This design was run with modified .lib files in place of the original ASAP7 PDK's. Gate delays, capacitances and power were changed (see the excerpt below), so these are not the results of the original ASAP7. The PDK's .lef, .gds and wire RC files are unchanged.

[src/rtl/mux_nch_rr_if.sv]
// Handshake/bus bundle for mux_nch_rr: NCH producer lanes in, one registered
// consumer lane out. The master side drives the lanes and downstream ready.
interface mux_nch_rr_if #(
  parameter int WIDTH = 2,
  parameter int NCH   = 4
);
  localparam int SELW = $clog2(NCH);

  logic                   mode;
  logic [SELW-1:0]        sel;
  logic [NCH*WIDTH-1:0]   data_in;
  logic [NCH-1:0]         valid_in;
  logic [NCH-1:0]         ready_out;
  logic                   ready_in;
  logic [WIDTH-1:0]       data_out;
  logic                   valid_out;
  logic [SELW-1:0]        ch_out;

  modport master (
    output mode, sel, data_in, valid_in, ready_in,
    input  ready_out, data_out, valid_out, ch_out
  );

  modport slave (
    input  mode, sel, data_in, valid_in, ready_in,
    output ready_out, data_out, valid_out, ch_out
  );
endinterface

[src/rtl/mux_nch_rr.sv]
// Registered N-channel multiplexer with valid/ready handshake.
// mode=0 picks the lane named by sel; mode=1 arbitrates round-robin from an
// internal pointer that advances past each granted lane (explicit wrap).
module mux_nch_rr #(
  parameter int WIDTH = 2,
  parameter int NCH   = 4
) (
  input  logic          clk,
  input  logic          reset,
  mux_nch_rr_if.slave   bus
);
  localparam int SELW = $clog2(NCH);

  logic [WIDTH-1:0] data_q, data_d;
  logic             valid_q, valid_d;
  logic [SELW-1:0]  ch_q, ch_d;
  logic [SELW-1:0]  ptr_q, ptr_d;

  logic             load_s;
  logic             gnt_vld_s;
  logic [SELW-1:0]  gnt_idx_s;
  logic             xfer_s;
  logic [NCH-1:0]   ready_s;
  int               cand_s;

  // The output register can take a word when empty or being drained this cycle.
  assign load_s = !valid_q || bus.ready_in;
  assign xfer_s = load_s && gnt_vld_s;

  // Grant selection: direct lookup of sel, or first valid lane scanning from ptr.
  always_comb begin
    gnt_vld_s = 1'b0;
    gnt_idx_s = '0;
    cand_s    = 0;
    if (bus.mode == 1'b0) begin
      if (int'(bus.sel) < NCH) begin
        if (bus.valid_in[bus.sel]) begin
          gnt_vld_s = 1'b1;
          gnt_idx_s = bus.sel;
        end else begin
          gnt_vld_s = 1'b0;
        end
      end else begin
        gnt_vld_s = 1'b0;
      end
    end else begin
      for (int i = 0; i < NCH; i++) begin
        cand_s = int'(ptr_q) + i;
        if (cand_s >= NCH) begin
          cand_s = cand_s - NCH;
        end else begin
          cand_s = cand_s;
        end
        if (!gnt_vld_s && bus.valid_in[SELW'(cand_s)]) begin
          gnt_vld_s = 1'b1;
          gnt_idx_s = SELW'(cand_s);
        end else begin
          gnt_vld_s = gnt_vld_s;
        end
      end
    end
  end

  // One-hot ready back to the granted lane only; silent while in reset.
  always_comb begin
    ready_s = '0;
    if (gnt_vld_s && reset) begin
      ready_s[gnt_idx_s] = load_s;
    end else begin
      ready_s = '0;
    end
  end

  // Next-state for output register and arbitration pointer.
  always_comb begin
    data_d  = data_q;
    valid_d = valid_q;
    ch_d    = ch_q;
    ptr_d   = ptr_q;
    if (xfer_s) begin
      data_d  = bus.data_in[int'(gnt_idx_s)*WIDTH +: WIDTH];
      ch_d    = gnt_idx_s;
      valid_d = 1'b1;
      if (bus.mode == 1'b1) begin
        if (gnt_idx_s == SELW'(NCH-1)) begin
          ptr_d = '0;
        end else begin
          ptr_d = gnt_idx_s + SELW'(1);
        end
      end else begin
        ptr_d = ptr_q;
      end
    end else if (load_s) begin
      valid_d = 1'b0;
    end else begin
      valid_d = valid_q;
    end
  end

  // State registers; reset discards any held word and rewinds the pointer.
  always_ff @(posedge clk or negedge reset) begin
    if (!reset) begin
      data_q  <= '0;
      valid_q <= 1'b0;
      ch_q    <= '0;
      ptr_q   <= '0;
    end else begin
      data_q  <= data_d;
      valid_q <= valid_d;
      ch_q    <= ch_d;
      ptr_q   <= ptr_d;
    end
  end

  assign bus.ready_out = ready_s;
  assign bus.data_out  = data_q;
  assign bus.valid_out = valid_q;
  assign bus.ch_out    = ch_q;
endmodule
[src/flat_wrapper.sv]
// flat-port wrapper written by rule: the top's interface ports become plain ports
module mux_nch_rr_flat 
#(
  parameter int WIDTH = 2,
  parameter int NCH   = 4
)
  (clk, reset, bus_mode, bus_sel, bus_data_in, bus_valid_in, bus_ready_in, bus_ready_out, bus_data_out, bus_valid_out, bus_ch_out);
  mux_nch_rr_if #(.WIDTH(WIDTH), .NCH(NCH)) bus_i ();
  input  logic clk;
  input  logic reset;
  input wire logic [$bits(bus_i.mode)-1:0] bus_mode;
  input wire logic [$bits(bus_i.sel)-1:0] bus_sel;
  input wire logic [$bits(bus_i.data_in)-1:0] bus_data_in;
  input wire logic [$bits(bus_i.valid_in)-1:0] bus_valid_in;
  input wire logic [$bits(bus_i.ready_in)-1:0] bus_ready_in;
  output wire logic [$bits(bus_i.ready_out)-1:0] bus_ready_out;
  output wire logic [$bits(bus_i.data_out)-1:0] bus_data_out;
  output wire logic [$bits(bus_i.valid_out)-1:0] bus_valid_out;
  output wire logic [$bits(bus_i.ch_out)-1:0] bus_ch_out;
  assign bus_i.mode = bus_mode;
  assign bus_i.sel = bus_sel;
  assign bus_i.data_in = bus_data_in;
  assign bus_i.valid_in = bus_valid_in;
  assign bus_i.ready_in = bus_ready_in;
  assign bus_ready_out = bus_i.ready_out;
  assign bus_data_out = bus_i.data_out;
  assign bus_valid_out = bus_i.valid_out;
  assign bus_ch_out = bus_i.ch_out;
  mux_nch_rr #(.WIDTH(WIDTH), .NCH(NCH)) u_core (.clk(clk), .reset(reset), .bus(bus_i));
endmodule
[config.mk]
export PLATFORM = asap7
export DESIGN_NAME = mux_nch_rr_flat
export DESIGN_NICKNAME = d
export VERILOG_FILES = /design/src/rtl/mux_nch_rr_if.sv /design/src/rtl/mux_nch_rr.sv /design/src/flat_wrapper.sv
export SDC_FILE = /design/constraint.sdc
export NUM_CORES = 1
export LEC_CHECK = 0
export ABC_AREA = 0
export BC_NLDM_LIB_FILES = /design/modified/asap7sc7p5t_AO_RVT_FF_nldm_211120.lib /design/modified/asap7sc7p5t_INVBUF_RVT_FF_nldm_220122.lib /design/modified/asap7sc7p5t_OA_RVT_FF_nldm_211120.lib /design/modified/asap7sc7p5t_SIMPLE_RVT_FF_nldm_211120.lib /design/modified/asap7sc7p5t_SEQ_RVT_FF_nldm_220123.lib
export BUFFER_PORTS_ARGS = -buffer_cell BUFx2_ASAP7_75t_R
export CORE_MARGIN = 2.5
export CORE_UTILIZATION = 35
export CORNER = BC
export CTS_CLUSTER_DIAMETER = 50
export DETAILED_ROUTE_END_ITERATION = 12
export PLACE_DENSITY_LB_ADDON = 0.1
export SLEW_MARGIN = 20
export SYNTH_ARGS = -nofsm -noshare
export SYNTH_HDL_FRONTEND = slang
export SYNTH_SLANG_ARGS = --single-unit
[constraint.sdc]
# times in ps, capacitances in fF
create_clock -name clk -period 240 [get_ports clk]
set_input_delay 48 -clock clk [delete_from_list [all_inputs] [get_ports clk]]
set_output_delay 48 -clock clk [all_outputs]
set_load 1 [all_outputs]
[asap7_excerpts/config.mk]
# From asap7/config.mk (excerpt)
# A value set with ?= is a default, which the design's own settings replace.
export DONT_USE_CELLS          = *x1p*_ASAP7* *xp*_ASAP7*
export DONT_USE_CELLS          += SDF* ICG*
export PLACE_DENSITY ?= 0.60
export MIN_ROUTING_LAYER       ?= M2
export MIN_CLK_ROUTING_LAYER   ?= M4
export MAX_ROUTING_LAYER       ?= M7
[asap7_excerpts/tech.lef]
# From asap7/lef/asap7_tech_1x_201209.lef (excerpt)
LAYER M1
  TYPE ROUTING ;
  DIRECTION VERTICAL ;
  PITCH 0.036 ;
  WIDTH 0.018 ;
END M1
LAYER M2
  TYPE ROUTING ;
  DIRECTION HORIZONTAL ;
  WIDTH 0.018 ;
  PITCH 0.045 0.036 ;
END M2
LAYER M3
  TYPE ROUTING ;
  DIRECTION VERTICAL ;
  PITCH 0.036 ;
  WIDTH 0.018 ;
END M3
LAYER M4
  TYPE ROUTING ;
  DIRECTION HORIZONTAL ;
  PITCH 0.048 ;
  WIDTH 0.024 ;
END M4
LAYER M5
  TYPE ROUTING ;
  DIRECTION VERTICAL ;
  PITCH 0.048 ;
  WIDTH 0.024 ;
END M5
LAYER M6
  TYPE ROUTING ;
  DIRECTION HORIZONTAL ;
  PITCH 0.064 ;
  WIDTH 0.032 ;
END M6
LAYER M7
  TYPE ROUTING ;
  DIRECTION VERTICAL ;
  PITCH 0.064 ;
  WIDTH 0.032 ;
  TYPE ROUTING ;
  DIRECTION VERTICAL ;
END M7
# From asap7/lef/asap7sc7p5t_28_R_1x_220121a.lef (excerpt)
SITE asap7sc7p5t
  CLASS CORE ;
  SIZE 0.054 BY 0.270 ;
END asap7sc7p5t
[asap7_excerpts/setRC.tcl]
# From asap7/setRC.tcl (excerpt)
# kohm/um and fF/um, for estimates until the routed wires are extracted.
set_layer_rc -layer M2 -resistance 4.62311E-02 -capacitance 1.84542E-01
set_layer_rc -layer M3 -resistance 3.63251E-02 -capacitance 1.53955E-01
set_layer_rc -layer M4 -resistance 2.03083E-02 -capacitance 1.89434E-01
set_layer_rc -layer M5 -resistance 1.93005E-02 -capacitance 1.71593E-01
set_layer_rc -layer M6 -resistance 1.18619E-02 -capacitance 1.76146E-01
set_layer_rc -layer M7 -resistance 1.25311E-02 -capacitance 1.47030E-01
set_wire_rc -signal -resistance 3.23151E-02 -capacitance 1.73323E-01
set_wire_rc -clock -resistance 5.13971E-02 -capacitance 1.44549E-01
[asap7_excerpts/modified/cells.lib]
/* modified .lib (not the original values) */
/* An excerpt, not the whole library; the values are the modified ones that the flow read. It holds,
   for a selection of cell families, the type with the most instances after synthesis of the first
   run. It also covers part of the worst setup path after layout of the first run. Some of that
   path's arcs have their delay table, with only the index points near the path's slews and loads.
   Where several tables fit an arc's edges, the slowest sets its delay; tables that set no delay on
   this path are left out. Further tables are examples, with their first few index points only. All
   files have the units and conditions of the first. Everything else is left out. */
/* /design/modified/asap7sc7p5t_AO_RVT_FF_nldm_211120.lib (modified) */
library (asap7sc7p5t_AO_RVT_FF_nldm_211120) {
  delay_model : table_lookup;
  capacitive_load_unit (1,ff);
  leakage_power_unit : "1pW";
  time_unit : "1ps";
  voltage_unit : "1V";
  nom_voltage : 0.77;
  lu_table_template (delay_template_7x7_x1) {
    variable_1 : input_net_transition;
    variable_2 : total_output_net_capacitance;
  }
  power_lut_template (power_template_7x7_x1) {
    variable_1 : input_transition_time;
    variable_2 : total_output_net_capacitance;
  }
  cell (AO21x1_ASAP7_75t_R) {
    area : 0.08748;
    leakage_power () {
      value : 68.8927;
    }
    pin (Y) {
      direction : output;
      function : "(A1 * A2) + (B)";
      timing () {
        related_pin : "B";
        timing_sense : positive_unate;
        timing_type : combinational;
        when : "(!A1 * A2)";
        cell_fall (delay_template_7x7_x1) {
          index_1 ("10, 20, 40");
          index_2 ("1.44, 2.88");
          values ( \
            "17.1883, 20.7426", \
            "19.172, 22.7477", \
            "22.2829, 25.9322" \
          );
        }
      }
      internal_power () {
        related_pin : "B";
        when : "(!A1 * !A2)";
        rise_power (power_template_7x7_x1) {
          index_1 ("5, 10, 20");
          index_2 ("0.72, 1.44");
          values ( \
            "0.113352, 0.118685", \
            "0.10791, 0.112298", \
            "0.104723, 0.1087" \
          );
        }
      }
    }
    pin (A1) {
      direction : input;
      capacitance : 0.905212;
    }
    pin (A2) {
      direction : input;
      capacitance : 0.925893;
    }
    pin (B) {
      direction : input;
      capacitance : 0.926316;
    }
  }
}
/* /design/modified/asap7sc7p5t_INVBUF_RVT_FF_nldm_220122.lib (modified) */
library (asap7sc7p5t_INVBUF_RVT_FF_nldm_211120) {
  lu_table_template (delay_template_7x7_x1) {
    variable_1 : input_net_transition;
    variable_2 : total_output_net_capacitance;
  }
  cell (BUFx2_ASAP7_75t_R) {
    area : 0.0729;
    pin (Y) {
      direction : output;
      function : "A";
      timing () {
        related_pin : "A";
        timing_sense : positive_unate;
        timing_type : combinational;
        cell_fall (delay_template_7x7_x1) {
          index_1 ("5, 10");
          index_2 ("1.44, 2.88");
          values ( \
            "11.5198, 13.4207", \
            "12.9284, 14.8308" \
          );
        }
      }
    }
    pin (A) {
      direction : input;
      capacitance : 0.657828;
    }
  }
  cell (BUFx6f_ASAP7_75t_R) {
    area : 0.1458;
    leakage_power () {
      value : 177.432;
    }
    pin (Y) {
      direction : output;
      function : "A";
    }
    pin (A) {
      direction : input;
      capacitance : 1.5198;
    }
  }
  cell (INVx1_ASAP7_75t_R) {
    area : 0.04374;
    leakage_power () {
      value : 25.1145;
    }
    pin (Y) {
      direction : output;
      function : "!A";
      timing () {
        related_pin : "A";
        timing_sense : negative_unate;
        timing_type : combinational;
        cell_rise (delay_template_7x7_x1) {
          index_1 ("5, 10, 20");
          index_2 ("0.72, 1.44");
          values ( \
            "4.06697, 5.61338", \
            "5.22433, 6.9302", \
            "6.86221, 9.12813" \
          );
        }
      }
    }
    pin (A) {
      direction : input;
      capacitance : 0.820459;
    }
  }
}
/* /design/modified/asap7sc7p5t_OA_RVT_FF_nldm_211120.lib (modified) */
library (asap7sc7p5t_OA_RVT_FF_nldm_211120) {
  lu_table_template (delay_template_7x7_x1) {
    variable_1 : input_net_transition;
    variable_2 : total_output_net_capacitance;
  }
  power_lut_template (power_template_7x7_x1) {
    variable_1 : input_transition_time;
    variable_2 : total_output_net_capacitance;
  }
  cell (OA21x2_ASAP7_75t_R) {
    area : 0.10206;
    leakage_power () {
      value : 99.4501;
    }
    pin (Y) {
      direction : output;
      function : "(A1 * B) + (A2 * B)";
      internal_power () {
        related_pin : "B";
        when : "(!A1 * A2)";
        rise_power (power_template_7x7_x1) {
          index_1 ("5, 10, 20");
          index_2 ("1.44, 2.88, 5.76");
          values ( \
            "0.170247, 0.178126, 0.186905", \
            "0.165621, 0.172977, 0.182223", \
            "0.161892, 0.167155, 0.170398" \
          );
        }
      }
    }
    pin (A1) {
      direction : input;
      capacitance : 0.797681;
    }
    pin (A2) {
      direction : input;
      capacitance : 0.836552;
    }
    pin (B) {
      direction : input;
      capacitance : 0.820854;
    }
  }
  cell (OA31x2_ASAP7_75t_R) {
    area : 0.2187;
    pin (Y) {
      direction : output;
      function : "(A1 * B1) + (A2 * B1) + (A3 * B1)";
      timing () {
        related_pin : "A3";
        timing_sense : positive_unate;
        timing_type : combinational;
        cell_fall (delay_template_7x7_x1) {
          index_1 ("5, 10, 20");
          index_2 ("1.44, 2.88, 5.76");
          values ( \
            "16.5854, 19.1138, 23.292", \
            "17.837, 20.3607, 24.5489", \
            "20.5818, 23.0957, 27.2529" \
          );
        }
      }
    }
    pin (A1) {
      direction : input;
      capacitance : 1.26015;
    }
    pin (A2) {
      direction : input;
      capacitance : 1.2657;
    }
    pin (A3) {
      direction : input;
      capacitance : 1.49471;
    }
    pin (B1) {
      direction : input;
      capacitance : 0.717452;
    }
  }
}
/* /design/modified/asap7sc7p5t_SIMPLE_RVT_FF_nldm_211120.lib (modified) */
library (asap7sc7p5t_SIMPLE_RVT_FF_nldm_250407) {
  lu_table_template (delay_template_7x7) {
    variable_1 : input_net_transition;
    variable_2 : total_output_net_capacitance;
  }
  cell (AND2x2_ASAP7_75t_R) {
    area : 0.08748;
    cell_leakage_power : 60.3171;
    leakage_power () {
      value : 60.3171;
    }
    pin (Y) {
      direction : output;
      function : "(A * B)";
    }
    pin (A) {
      direction : input;
      capacitance : 0.559872;
    }
    pin (B) {
      direction : input;
      capacitance : 0.571241;
    }
  }
  cell (AND3x1_ASAP7_75t_R) {
    area : 0.08748;
    pin (Y) {
      direction : output;
      function : "(A * B * C)";
      timing () {
        related_pin : "B";
        timing_sense : positive_unate;
        timing_type : combinational;
        cell_fall (delay_template_7x7) {
          index_1 ("10, 20, 40");
          index_2 ("0.72, 1.44, 2.88");
          values ( \
            "7.87166, 9.08617, 11.2988", \
            "9.55338, 10.7981, 13.0375", \
            "11.8599, 13.1506, 15.4221" \
          );
        }
      }
    }
    pin (A) {
      direction : input;
      capacitance : 0.646789;
    }
    pin (B) {
      direction : input;
      capacitance : 0.606323;
    }
    pin (C) {
      direction : input;
      capacitance : 0.638963;
    }
  }
  cell (NAND2x1_ASAP7_75t_R) {
    area : 0.08748;
    cell_leakage_power : 35.0509;
    leakage_power () {
      value : 35.0509;
    }
    pin (Y) {
      direction : output;
      function : "(!A) + (!B)";
      timing () {
        related_pin : "A";
        timing_sense : negative_unate;
        timing_type : combinational;
        cell_rise (delay_template_7x7) {
          index_1 ("5, 10");
          index_2 ("0.72, 1.44, 2.88");
          values ( \
            "7.44474, 9.36691, 13.1033", \
            "9.01822, 10.9519, 14.7137" \
          );
        }
      }
    }
    pin (A) {
      direction : input;
      capacitance : 1.41346;
    }
    pin (B) {
      direction : input;
      capacitance : 1.41552;
    }
  }
  cell (NOR2x1_ASAP7_75t_R) {
    area : 0.08748;
    cell_leakage_power : 27.9825;
    leakage_power () {
      value : 27.9825;
    }
    pin (Y) {
      direction : output;
      function : "(!A * !B)";
      timing () {
        related_pin : "A";
        timing_sense : negative_unate;
        timing_type : combinational;
        cell_rise (delay_template_7x7) {
          index_1 ("5, 10");
          index_2 ("0.72, 1.44");
          values ( \
            "3.84408, 4.91434", \
            "4.53456, 5.63898" \
          );
        }
      }
    }
    pin (A) {
      direction : input;
      capacitance : 1.60148;
    }
    pin (B) {
      direction : input;
      capacitance : 1.62316;
    }
  }
  cell (OR2x2_ASAP7_75t_R) {
    area : 0.08748;
    cell_leakage_power : 45.9236;
    leakage_power () {
      value : 45.9236;
    }
    pin (Y) {
      direction : output;
      function : "(A) + (B)";
      timing () {
        related_pin : "A";
        timing_sense : positive_unate;
        timing_type : combinational;
        cell_fall (delay_template_7x7) {
          index_1 ("20, 40");
          index_2 ("1.44, 2.88");
          values ( \
            "14.2291, 15.9729", \
            "16.6714, 18.4733" \
          );
        }
      }
    }
    pin (A) {
      direction : input;
      capacitance : 0.688943;
    }
    pin (B) {
      direction : input;
      capacitance : 0.68645;
    }
  }
  cell (TIEHIx1_ASAP7_75t_R) {
    area : 0.04374;
    cell_leakage_power : 0.700525;
    leakage_power () {
      value : 0.700525;
    }
    pin (H) {
      direction : output;
      function : "1";
    }
  }
  cell (XNOR2x2_ASAP7_75t_R) {
    area : 0.16038;
    cell_leakage_power : 104.968;
    leakage_power () {
      value : 104.968;
    }
    pin (Y) {
      direction : output;
      function : "(A * B) + (!A * !B)";
      timing () {
        related_pin : "A";
        timing_sense : non_unate;
        timing_type : combinational;
        cell_rise (delay_template_7x7) {
          index_1 ("5, 10");
          index_2 ("1.44, 2.88, 5.76");
          values ( \
            "14.5147, 16.1019, 18.9514", \
            "15.3235, 16.9144, 19.7611" \
          );
        }
      }
    }
    pin (A) {
      direction : input;
      capacitance : 1.56925;
    }
    pin (B) {
      direction : input;
      capacitance : 1.47079;
    }
  }
}
/* /design/modified/asap7sc7p5t_SEQ_RVT_FF_nldm_220123.lib (modified) */
library (asap7sc7p5t_SEQ_RVT_FF_nldm_220123) {
  lu_table_template (delay_template_7x7) {
    variable_1 : input_net_transition;
    variable_2 : total_output_net_capacitance;
  }
  power_lut_template (passive_power_template_7x1) {
    variable_1 : input_transition_time;
  }
  cell (DFFASRHQNx1_ASAP7_75t_R) {
    area : 0.37908;
    leakage_power () {
      value : 135.376;
    }
    pin (QN) {
      direction : output;
      function : "IQN";
      timing () {
        related_pin : "CLK";
        timing_sense : non_unate;
        timing_type : rising_edge;
        cell_fall (delay_template_7x7) {
          index_1 ("10, 20");
          index_2 ("2.88, 5.76, 11.52");
          values ( \
            "45.3968, 54.4494, 69.0525", \
            "48.0332, 57.0862, 71.6868" \
          );
        }
      }
    }
    pin (CLK) {
      direction : input;
      capacitance : 0.659129;
      internal_power () {
        when : "(!D * !RESETN * !SETN * !QN)";
        rise_power (passive_power_template_7x1) {
          index_1 ("5, 10, 20");
          values ( \
            "0.34788, 0.342846, 0.337971" \
          );
        }
      }
    }
    pin (D) {
      direction : input;
      capacitance : 0.816692;
    }
    pin (RESETN) {
      direction : input;
      capacitance : 1.05181;
    }
    pin (SETN) {
      direction : input;
      capacitance : 1.52544;
    }
    ff (IQN,IQNN) {
      clear : "!SETN";
      clocked_on : "CLK";
      next_state : "!D";
      preset : "!RESETN";
    }
  }
}
Results with the modified .lib:
# After elaboration in Yosys (flattened, before gate mapping)
# Cells that the tools add are included.
# op_classes
add_sub_neg	8
mul	0
div	0
order_cmp	11
n_eq_ne	1
shift	1
n_mux	43
bitwise	1
n_reduce_logical	13
# op_table
operator	count
2-bit two-way mux	15
1-bit two-way mux	21
2-bit by 4-bit < comparator with 1-bit output (second input constant)	4
1-bit binary-select mux with 2-bit select	5
3-bit greater-or-equal comparator (second input constant)	3
8-bit by 4-bit indexed part select with 2-bit output	1
2-bit by 1-bit subtractor with 2-bit output (second input constant)	4
2-bit by 2-bit adder with 3-bit output (second input constant)	2
1-bit logical AND	6
2-bit by 3-bit < comparator with 1-bit output (second input constant)	2
4-bit AND	1
1-bit logical NOT	4
4-bit two-way mux	1
2-bit by 1-bit adder with 3-bit output (second input constant)	1
2-bit by 3-bit greater-or-equal comparator with 1-bit output (second input constant)	1
2-bit by 1-bit adder with 2-bit output (second input constant)	1
1-bit demux with 2-bit select	1
2-bit == test (second input constant)	1
2-bit by 1-bit greater-or-equal comparator with 1-bit output (second input constant)	1
2-bit AND reduction	1
2-bit nonzero test	1
1-bit logical OR	1
# totals
regBits	7
latch_bits	0
ram_bits	0
rom_bits	0
output_inout_bits	9
n_memories	0

# Depth between registers and ports, before layout
# Gate-level depths: netlist of the first run.
# depth
ltp_word	26
depth_mapped	8
ltp_nobuf	6

# Worst setup path before layout of the first run
# OpenSTA, ideal clock, no wires.
# synth_timing
path_kind	input to output
startpoint	input bus_mode
endpoint	output bus_ready_out[0]
arrival_ps	163.1
slack_ps	28.9
stages	8
n_path_buf	2
cell_sequence	BUFx4f INVx1 AND2x2 AO222x2 OA21x2 BUFx6f AND3x1 AND2x2
# synth_between
elab_chain_len	7
# synth_rtl
item	line	rtl
start, declared	flat_wrapper.sv:11	input wire logic [$bits(bus_i.mode)-1:0] bus_mode;
2-bit two-way mux	mux_nch_rr.sv:35	if (bus.mode == 1'b0) begin
2-bit by 3-bit < comparator with 1-bit output (not written as such) or 2-bit by 1-bit greater-or-equal comparator with 1-bit output (tied branches)	mux_nch_rr.sv:68	ready_s[gnt_idx_s] = load_s;
1-bit logical AND (not written as such)	mux_nch_rr.sv:68	
1-bit two-way mux (not written as such)	mux_nch_rr.sv:68	
1-bit demux with 2-bit select	mux_nch_rr.sv:68	
4-bit AND (no source line)	n/a	
4-bit two-way mux *	mux_nch_rr.sv:67	if (gnt_vld_s && reset) begin
end, declared	flat_wrapper.sv:16	output wire logic [$bits(bus_i.ready_out)-1:0] bus_ready_out;
# Mark *: on every way between the ends. The rest lies on a longest branch, timed or not.

# Final worst setup path of the first run
# layout_timing
startpoint	register u_core.ptr_q[0]
endpoint	output bus_ready_out[3]
# layout_between
elab_chain_len	26
# layout_rtl
item	line	rtl
start, declared	mux_nch_rr.sv:17	logic [SELW-1:0] ptr_q, ptr_d;
start signal, assigned	mux_nch_rr.sv:111	ptr_q <= ptr_d;
2-bit by 3-bit greater-or-equal comparator with 1-bit output or 2-bit by 1-bit subtractor with 2-bit output (tied branches)	mux_nch_rr.sv:49, mux_nch_rr.sv:50	
2-bit two-way mux	mux_nch_rr.sv:49	if (cand_s >= NCH) begin
2-bit two-way mux	mux_nch_rr.sv:35	
1-bit binary-select mux with 2-bit select	mux_nch_rr.sv:54	if (!gnt_vld_s && bus.valid_in[SELW'(cand_s)]) begin
1-bit two-way mux (not written as such) (2 in series)	mux_nch_rr.sv:54	
1-bit two-way mux	mux_nch_rr.sv:54	
1-bit two-way mux	mux_nch_rr.sv:35	
1-bit logical NOT	mux_nch_rr.sv:54	
[9 not listed]	n/a	
2-bit two-way mux	mux_nch_rr.sv:54	
2-bit two-way mux	mux_nch_rr.sv:35	
2-bit by 3-bit < comparator with 1-bit output (not written as such) or 2-bit by 1-bit greater-or-equal comparator with 1-bit output (tied branches)	mux_nch_rr.sv:68	
1-bit logical AND (not written as such)	mux_nch_rr.sv:68	
1-bit two-way mux (not written as such)	mux_nch_rr.sv:68	
1-bit demux with 2-bit select	mux_nch_rr.sv:68	
4-bit AND (no source line)	n/a	
4-bit two-way mux *	mux_nch_rr.sv:67	
# Mark *: on every way between the ends. The rest lies on a longest branch, timed or not. The select of a mux whose other input is x is not followed.

# Use of the excerpt's cells after synthesis of the first run
# synth_cells_by_type
lib_cell	count	total_area_um2
INVx1	12	0.525
AO21x1	11	0.962
OA21x2	9	0.919
DFFASRHQNx1	7	2.654
AND2x2	7	0.612
NAND2x1	6	0.525
OR2x2	4	0.350
AND3x1	3	0.262
NOR2x1	3	0.262
BUFx6f	2	0.292
OA31x2	1	0.219
XNOR2x2	1	0.160
BUFx2	1	0.073
TIEHIx1	1	0.044
types not in the excerpt (13)	22	2.697
all cells	90	10.556

# Cell delays on the worst setup path of the routed design of the first run
# Extracted parasitics: loads include the wires, and delays are computed at the effective capacitance, not at the whole load.
# layout_path_start
path_kind	register to output
launch_clock_arrival_ps	24.3
# layout_path_arcs
lib_cell	arc	edges	input_wire_delay_ps	in_slew_ps	output_load_fF	arc_delay_ps	t_out_ps
DFFASRHQNx1	CLK->QN	rise->fall	0.0	10.8	3.90	48.4	72.7
OR2x2	A->Y	fall->fall	0.9	31.7	1.54	15.7	89.3
OA31x2	A3->Y	fall->fall	0.1	6.2	0.61	15.4	104.8
OA211x2	C->Y	fall->fall	0.0	7.5	3.10	31.0	135.9
AO21x1	B->Y	fall->fall	0.3	15.6	2.51	20.8	157.0
AND3x1	B->Y	fall->fall	0.3	15.3	1.30	9.7	167.0
AND2x2	B->Y	fall->fall	0.1	5.9	0.77	8.3	175.4
BUFx2	A->Y	fall->fall	0.1	3.5	1.37	11.0	186.4
# layout_path_end
arrival_ps	186.6
t_required_ps	192.0
slack_ps	5.4

Results with the modified .lib:
==> impl_metrics.env, run 1 <==
export IMPL_status="finished clean"
export IMPL_crit_start="u_core.ptr_q[0]"
export IMPL_gp_congestion=0.472
export IMPL_path_class="reg -> out"
export IMPL_antenna_cells=0
export IMPL_path_clk_slew_ps=11
export IMPL_synth_cells=90
export IMPL_syn_cell_area_um2=10.6
export IMPL_h_tree_depth=1
export IMPL_drive_gt1_share_pct=53.9
export IMPL_layout_nets=147
export IMPL_most_common_layout_cells="BUFx2, INVx1, AO21x1"
export IMPL_slew_headroom_pct=87.4
export IMPL_yosysSeqAreaShare_pct=25.1
export IMPL_hold_viol_final=0
export IMPL_finalMaxSlewViolations=0
export IMPL_cts_buffers=3
export IMPL_nFillCells=185
export IMPL_hpwl_um=240
export IMPL_grt_overflow_total=0
export IMPL_ys_warn_count=1
export IMPL_wl_per_cell_um=1.59
export IMPL_ir_worst_vdd_mv=6.04
export IMPL_r2r_slack_ps=55
export IMPL_worstHoldPathType="in -> async"
export IMPL_finalWorstSetupSlack_ps=5.43
export IMPL_die_height_um=10.5
export IMPL_cp_end_kind="output port"
export IMPL_grt_pass1_vias=868
export IMPL_grt_total_usage_pct=2.92
export IMPL_leakagePower_uw=0.00524
export IMPL_ioPinCount=27
export IMPL_fin_crit_sh_pct=97.7
export IMPL_maxCapViolCount=0
export IMPL_route_detailed_drc=0
export IMPL_period_needed_ps=235
export IMPL_path_max_fanout=4
export IMPL_multi_input_area_um2=6.79
export IMPL_setup_worst_path_start_class="flop"
export IMPL_final_cells=166
export IMPL_ctsHoldBuffers=0
export IMPL_arrival_ps=187
export IMPL_cts_tree="built"
export IMPL_drtAntennaViolNets=0
export IMPL_synth_ff_type="DFFASRHQNx1"
export IMPL_drt_iter0_markers=2
export IMPL_fmax_mhz=4260
export IMPL_fin_skew_ps=1.08
export IMPL_async_flop_share_pct=100
export IMPL_finalSetupTns_ps=0
export IMPL_seq_area_um2=2.65
export IMPL_drtPass1Iterations=4
export IMPL_synth_avg_cell_area_um2=0.117
export IMPL_synth_cell_type_count=27
export IMPL_grt_max_degree=10
export IMPL_synth_seq_cells=7
export IMPL_die_x_um=10.5
export IMPL_postCtsSetupBuffers=2
export IMPL_core_um2=27.7
export IMPL_crit_end="bus_ready_out[3]"
export IMPL_post_place_cells=159
export IMPL_clock_path_buffers=2
export IMPL_rsz0062_at_grt="false"
export IMPL_clock_tree_root_cell="BUFx2"
export IMPL_route_vias_total=910
export IMPL_vias_per_cell=5.48
export IMPL_cts_num_sinks=7
export IMPL_place_ws_ps=9.24
export IMPL_p_per_area_nw_per_um2=18600
export IMPL_r2r_end="u_core.bus.data_out[1]"
export IMPL_fp_dieArea_um2=110
export IMPL_rows=19
export IMPL_insertion_delay_ps=24
export IMPL_setup_viol_count_final=0
export IMPL_crit_required_ps=192
export IMPL_rr_startpoint="u_core.ptr_q[0]"
export IMPL_initial_utilization_pct=38.1
export IMPL_layout_commonest_cell="BUFx2"
export IMPL_syn2layout_area_growth_pct=34.1
export IMPL_grt_pass1_wl_um=412
export IMPL_post_cts_resized=0
export IMPL_io_buffer_count=26
export IMPL_worst_pin_slew_ps=40.2
export IMPL_drt_total_wl_um=264
export IMPL_reg2reg_depth=7
[per-layer routing]
metal / vias to the layer above / GRT usage [%] / routed length [um]
M1: 378 / - / -
M2: 474 / 5.67 / 101
M3: 44 / 5.03 / 110
M4: 14 / 1.67 / 33
M5: 0 / 2.13 / 18
M6: 0 / 0 / 0
M7: - / 0 / 0
[flip-flops by register name, indices dropped and copies added, names as in the netlist]
name	flops
u_core.bus.ch_out	2
u_core.bus.data_out	2
u_core.ptr_q	2
u_core.bus.valid_out	1
[cell usage after synthesis (2+ instances only)]
| library cell | instances | area (um2) |
|---|---|---|
| INVx1 | 12 | 0.525 |
| AO21x1 | 11 | 0.962 |
| OA21x2 | 9 | 0.919 |
| AND2x2 | 7 | 0.612 |
| DFFASRHQNx1 | 7 | 2.65 |
| NAND2x1 | 6 | 0.525 |
| OA211x2 | 6 | 0.700 |
| OR2x2 | 4 | 0.350 |
| AND3x1 | 3 | 0.262 |
| AOI21x1 | 3 | 0.350 |
| NOR2x1 | 3 | 0.262 |
| BUFx6f | 2 | 0.292 |
| OAI21x1 | 2 | 0.233 |
| OR4x1 | 2 | 0.204 |
[worst min path at each step]
stage | endpoint | slack [ps] | cells past startpoint
after floorplan | u_core.bus.ch_out[0] | 32 | 0
after global placement | u_core.bus.ch_out[0] | 47 | 2
after detailed placement | u_core.bus.ch_out[0] | 47 | 2
after CTS | u_core.bus.data_out[0] | 21 | 1
after global routing | u_core.bus.data_out[1] | 20 | 1
final | u_core.bus.data_out[0] | 21 | 1
[where the power goes]
part / switching [uW] / internal, uW / total [uW]
combinational: 74.0 / 72.7 / 147
sequential: 9.42 / 61.6 / 71.0
clock: 19.5 / 26.1 / 45.6
[critical path: stages, from the launching register on]
cell and delay [ps]:
DFFASRHQNx1 48, OR2x2 16, OA31x2 15, OA211x2 31, AO21x1 21, AND3x1 10
AND2x2 8, BUFx2 11
[logic make-up after synthesis]
family	synth area share, %
AO/OA/AOI/OAI	38.3
AND/OR/NAND/NOR	24.6
buffers and inverters	10.1
flip-flops	25.1
XOR/XNOR	1.52
other	0.414
[final cells by class]
type	instances	share of cell area [%]
Multi-Input combinational cell	65	48.0
Clock buffer	4	2.06
Timing Repair Buffer	32	17.1
Inverter	13	4.12
Tie cell	7	2.16
Sequential cell	7	18.7
Tap cell	38	7.83
[through the flow]
step	utilization, %	power (uW)	hold slack (ps)	instance area, um2
after floorplan	-	177	32.1	10.8
after global placement	49.1	208	47.4	13.6
after detailed placement	49.1	209	47.3	13.6
after CTS	50.8	263	20.7	14.1
after global routing	51.1	274	20.3	14.2
final	51.1	263	20.9	14.2
Note: power is estimated with default switching activity, not from simulation.
==> inputs of run 2 (changes only) <==
--- a/config.mk
+++ b/config.mk
@@ -9,11 +9,11 @@
 export BC_NLDM_LIB_FILES = /design/modified/asap7sc7p5t_AO_RVT_FF_nldm_211120.lib /design/modified/asap7sc7p5t_INVBUF_RVT_FF_nldm_220122.lib /design/modified/asap7sc7p5t_OA_RVT_FF_nldm_211120.lib /design/modified/asap7sc7p5t_SIMPLE_RVT_FF_nldm_211120.lib /design/modified/asap7sc7p5t_SEQ_RVT_FF_nldm_220123.lib
 export BUFFER_PORTS_ARGS = -buffer_cell BUFx2_ASAP7_75t_R
 export CORE_MARGIN = 2.5
-export CORE_UTILIZATION = 35
+export CORE_UTILIZATION = 30
 export CORNER = BC
 export CTS_CLUSTER_DIAMETER = 50
 export DETAILED_ROUTE_END_ITERATION = 12
-export PLACE_DENSITY_LB_ADDON = 0.1
+export RECOVER_POWER = 50
 export SLEW_MARGIN = 20
 export SYNTH_ARGS = -nofsm -noshare
 export SYNTH_HDL_FRONTEND = slang
Results with the modified .lib:
==> impl_metrics.env, run 2 (same netlist as run 1, synthesis figures left out) <==
export IMPL_status="finished clean"
export IMPL_fin_crit_sh_pct=98.1
export IMPL_path_clk_slew_ps=11
export IMPL_rsz0062_at_grt="false"
export IMPL_clock_tree_root_cell="BUFx2"
export IMPL_drive_gt1_share_pct=53.2
export IMPL_antenna_cells=0
export IMPL_route_vias_total=883
export IMPL_drtAntennaViolNets=0
export IMPL_grt_pass1_wl_um=432
export IMPL_path_cells="OR2x2, OA31x2, OA211x2, AO21x1, AND3x1, AND2x2, BUFx2"
export IMPL_grt_max_degree=10
export IMPL_clock_path_buffers=2
export IMPL_dr_wl_m3_um=117
export IMPL_finalSetupTns_ps=0
export IMPL_layout_commonest_cell="BUFx2"
export IMPL_die_x_um=10.9
export IMPL_postPlaceCellArea_um2=13.6
export IMPL_period_needed_ps=235
export IMPL_drtPass1Iterations=2
export IMPL_setup_worst_path_start_class="flop"
export IMPL_die_height_um=10.9
export IMPL_io_buffer_count=26
export IMPL_insertion_delay_ps=25
export IMPL_drt_iter0_markers=19
export IMPL_wl_m2_um=105
export IMPL_cts_tree="built"
export IMPL_route_detailed_drc=0
export IMPL_layout_nets=145
export IMPL_ctsHoldBuffers=0
export IMPL_worstHoldPathType="in -> async"
export IMPL_initial_utilization_pct=31.6
export IMPL_ioPinCount=27
export IMPL_arrival_ps=187
export IMPL_wl_per_cell_um=1.59
export IMPL_grt_overflow_total=0
export IMPL_fmax_mhz=4250
export IMPL_maxCapViolCount=0
export IMPL_post_cts_resized=0
export IMPL_worst_pin_slew_ps=37.8
export IMPL_wl_m4_um=28
export IMPL_cts_buffers=3
export IMPL_finish_instance_area_um2=14.0
export IMPL_path_class="reg -> out"
export IMPL_h_tree_depth=1
export IMPL_core_um2=33.4
export IMPL_drt_total_wl_um=267
export IMPL_rows=21
export IMPL_hpwl_um=240
export IMPL_cp_end_kind="output port"
export IMPL_syn2layout_area_growth_pct=33.0
export IMPL_cpMaxStageDelayCell="DFFASRHQNx1"
export IMPL_slew_headroom_pct=88.2
export IMPL_gp_congestion=0.463
export IMPL_fp_dieArea_um2=119
export IMPL_grt_total_usage_pct=2.77
export IMPL_power_uw=260
export IMPL_p_per_area_nw_per_um2=18500
export IMPL_cpPeakStageDelay_ps=51
export IMPL_leakagePower_uw=0.00509
export IMPL_finalMaxSlewViolations=0
export IMPL_nFillCells=200
export IMPL_cts_num_sinks=7
export IMPL_ir_worst_vdd_mv=10.3
export IMPL_vias_per_cell=5.26
export IMPL_grt_pass1_vias=922
export IMPL_path_max_fanout=5
export IMPL_hold_viol_final=0
export IMPL_most_common_layout_cells="BUFx2, INVx1, AO21x1"
export IMPL_crit_required_ps=192
export IMPL_top_layer="M5"
export IMPL_fin_skew_ps=1.65
export IMPL_setup_viol_count_final=0
==> run 2: cell count changes in the layout (fill, tap and decap cells not counted) <==
cell	change
AND2x4	-1
BUFx3	-2
AND2x2	+1
==> run 2: what timing repair did <==
item	in CTS	in global routing
setup endpoints to repair	2	2
pin swaps	0	1
setup buffers	2	0
==> run 2: worst max-delay path, delay by kind of cell (launching register included) <==
kind | cells | cell delay [ps]
compound gates | 3 | 65
flops | 1 | 51
simple gates | 3 | 34
buf+inv | 1 | 11
==> run 2: where the power goes <==
group / switching, uW / internal [uW]
Sequential: 10.2 / 61.6
Combinational: 72.5 / 69.4
Clock: 19.8 / 26.1
==> run 2: per-layer routing <==
metal | vias up | GRT usage [%]
M3 | 46 | 5.18
M7 | - | 0
M2 | 450 | 5.46
M4 | 13 | 1.98
M6 | 0 | 0
M1 | 374 | -
M5 | 0 | 0.975
==> run 2: through the flow <==
step / util (%) / hold WS (ps) / instances / worst slack [ps]
floorplan: - / 32.1 / 96 / 28.9
global placement: 40.8 / 47.1 / 162 / 15.2
detailed placement: 40.8 / 47.0 / 162 / 14.7
CTS: 42.2 / 20.9 / 168 / 2.67
global route: 42.1 / 21.1 / 168 / 0.601
finish: 42.1 / 20.9 / 168 / 4.63
==> run 2: final timing paths <==
kind,depth (start not counted),slack [ps],end,startpoint
max,7,5,bus_ready_out[1],u_core.ptr_q[0]
min,1,21,u_core.bus.valid_out,reset
max reg2reg,7,57,u_core.bus.data_out[0],u_core.ptr_q[0]
min reg2reg,2,48,u_core.bus.ch_out[1],u_core.bus.ch_out[1]
max in group asynchronous,1,209,u_core.bus.ch_out[1],reset
min in group clk,3,41,u_core.bus.valid_out,bus_ready_in
==> run 2: cell type report <==
cell class	count	area, um2	share of cell area [%]
Clock buffer	4	0.292	2.08
Inverter	13	0.583	4.15
Multi-Input combinational cell	65	6.74	48.0
Sequential cell	7	2.65	18.9
Tap cell	42	1.22	8.72
Tie cell	7	0.306	2.18
Timing Repair Buffer	30	2.25	16.0
==> inputs of run 3 (changes only) <==
--- a/config.mk
+++ b/config.mk
@@ -8,9 +8,10 @@
 export ABC_AREA = 0
 export BC_NLDM_LIB_FILES = /design/modified/asap7sc7p5t_AO_RVT_FF_nldm_211120.lib /design/modified/asap7sc7p5t_INVBUF_RVT_FF_nldm_220122.lib /design/modified/asap7sc7p5t_OA_RVT_FF_nldm_211120.lib /design/modified/asap7sc7p5t_SIMPLE_RVT_FF_nldm_211120.lib /design/modified/asap7sc7p5t_SEQ_RVT_FF_nldm_220123.lib
 export BUFFER_PORTS_ARGS = -buffer_cell BUFx2_ASAP7_75t_R
-export CORE_MARGIN = 2.5
+export CORE_MARGIN = 1
 export CORE_UTILIZATION = 30
 export CORNER = BC
+export CTS_BUF_LIST = BUFx16f_ASAP7_75t_R
 export CTS_CLUSTER_DIAMETER = 50
 export DETAILED_ROUTE_END_ITERATION = 12
 export RECOVER_POWER = 50
Results with the modified .lib:
==> impl_metrics.env, run 3 (same netlist as run 1, synthesis figures left out) <==
export IMPL_cell_internal_pwr_uw=267
export IMPL_status="finished clean"
export IMPL_period_needed_ps=234
export IMPL_wl_m2_um=83
export IMPL_worst_pin_slew_ps=37.8
export IMPL_power_uw=381
export IMPL_grt_max_degree=10
export IMPL_clock_tree_root_cell="BUFx16f"
export IMPL_die_x_um=7.93
export IMPL_setup_worst_path_start_class="flop"
export IMPL_ctsHoldBuffers=0
export IMPL_h_tree_depth=1
export IMPL_maxCapViolCount=0
export IMPL_post_place_cells=162
export IMPL_path_max_fanout=5
export IMPL_vias_per_cell=5.56
export IMPL_path_class="reg -> out"
export IMPL_cts_tree="built"
export IMPL_die_height_um=7.93
export IMPL_cpPeakStageDelay_ps=50
export IMPL_netSwitchingPower_uw=114
export IMPL_crit_family="compound AO/OA/AOI/OAI gates"
export IMPL_most_common_layout_cells="BUFx2, INVx1, AO21x1"
export IMPL_io_buffer_count=26
export IMPL_route_detailed_drc=0
export IMPL_combPwrFrac_pct=37.2
export IMPL_drtPass1Iterations=1
export IMPL_cp_end_kind="output port"
export IMPL_place_ws_ps=15.1
export IMPL_p_sw_share_pct=29.9
export IMPL_grt_pass1_wl_um=383
export IMPL_finalSetupTns_ps=0
export IMPL_crit_required_ps=192
export IMPL_finalWorstSetupSlack_ps=5.93
export IMPL_post_cts_resized=0
export IMPL_ioPinCount=27
export IMPL_fmax_mhz=4270
export IMPL_slew_headroom_pct=88.2
export IMPL_path_clk_slew_ps=5
export IMPL_worstHoldPathType="in -> async"
export IMPL_grt_overflow_total=0
export IMPL_wl_per_cell_um=1.36
export IMPL_drtAntennaViolNets=0
export IMPL_leakagePower_uw=0.00571
export IMPL_finalMaxSlewViolations=0
export IMPL_layout_commonest_cell="BUFx2"
export IMPL_wl_m4_um=24
export IMPL_drt_total_wl_um=228
export IMPL_cts_num_sinks=7
export IMPL_rr_startpoint="u_core.ptr_q[0]"
export IMPL_antenna_cells=0
export IMPL_p_seq_share_pct=18.9
export IMPL_grt_pass1_vias=914
export IMPL_nFillCells=206
export IMPL_initial_utilization_pct=31.6
export IMPL_cp_num_buf_inv=1
export IMPL_power_frac_clock_pct=43.8
export IMPL_clock_path_buffers=2
export IMPL_fin_skew_ps=0.945
export IMPL_grt_total_usage_pct=4.87
export IMPL_hpwl_um=193
export IMPL_gp_congestion=0.496
export IMPL_ir_worst_vdd_mv=19.6
export IMPL_rsz0062_at_grt="false"
export IMPL_holdWs_ps=25.5
export IMPL_rows=21
export IMPL_hold_viol_final=0
export IMPL_setup_viol_count_final=0
export IMPL_fp_dieArea_um2=62.9
export IMPL_core_um2=33.4
export IMPL_final_cells=168
export IMPL_path_cells="OR2x2, OA31x2, OA211x2, AO21x1, AND3x1, AND2x2, BUFx2"
export IMPL_drt_iter0_markers=0
export IMPL_cpMaxStageDelayCell="DFFASRHQNx1"
export IMPL_crit_start="u_core.ptr_q[0]"
export IMPL_drive_gt1_share_pct=52.4
export IMPL_fin_crit_sh_pct=97.5
export IMPL_cts_buffers=3
export IMPL_layout_nets=145
export IMPL_arrival_ps=186
export IMPL_route_vias_total=934
export IMPL_dr_wl_m3_um=113
export IMPL_p_per_area_nw_per_um2=25700
export IMPL_insertion_delay_ps=23
export IMPL_syn2layout_area_growth_pct=40.3
-- run 3: changes by cell type in the layout (fill, tap and decap cells not counted) --
cell	change
BUFx2	-4
BUFx16f	+3
INVx1	+1
AND2x2	-1
AND2x4	+1
-- run 3: stage by stage --
stage	cell area [um2]	utilization (%)
after floorplan	10.8	-
after global placement	13.6	40.8
after global routing	14.8	44.4
after CTS	14.6	43.9
final	14.8	44.4
after detailed placement	13.6	40.8
-- run 3: path summary, 6_finish.rpt --
check	cells past startpoint	slack, ps	endpoint
setup reg to reg	7	56	u_core.bus.data_out[1]
hold reg to reg	2	47	u_core.bus.ch_out[0]
max in group asynchronous	1	206	u_core.ptr_q[1]
hold / removal	1	26	u_core.bus.data_out[0]
min in group clk	3	46	u_core.bus.valid_out
setup / recovery	7	6	bus_ready_out[3]
-- run 3: power groups by stage --
| stage | Combinational [uW] | Clock (uW) | Sequential (uW) |
|---|---|---|---|
| floorplan | 106 | 0 | 71.4 |
| global placement | 127 | 0 | 78.7 |
| detailed placement | 128 | 0 | 78.7 |
| CTS | 129 | 167 | 78.4 |
| global route | 148 | 169 | 72.8 |
| finish | 142 | 167 | 72.1 |
-- run 3: area by class of cell --
type	instances	area [um2]	share of cell area (%)
Clock buffer	3	0.962	6.50
Clock inverter	1	0.0437	0.295
Inverter	13	0.583	3.94
Multi-Input combinational cell	65	6.79	45.9
Sequential cell	7	2.65	17.9
Tap cell	42	1.22	8.27
Tie cell	7	0.306	2.07
Timing Repair Buffer	30	2.25	15.2
-- run 3: what timing repair did --
action	in CTS	in global routing
setup endpoints to repair	0	2
hold endpoints to repair	0	0
setup buffers	0	2
-- run 3: metal layers --
| layer | track usage, % | up-vias | part of all wire [%] |
|---|---|---|---|
| M3 | 10.4 | 46 | 50 |
| M6 | 0 | 0 | 0 |
| M7 | 0 | - | 0 |
| M5 | 0.786 | 0 | 3.1 |
| M2 | 9.49 | 499 | 36 |
| M4 | 3.03 | 15 | 11 |
| M1 | - | 374 | - |
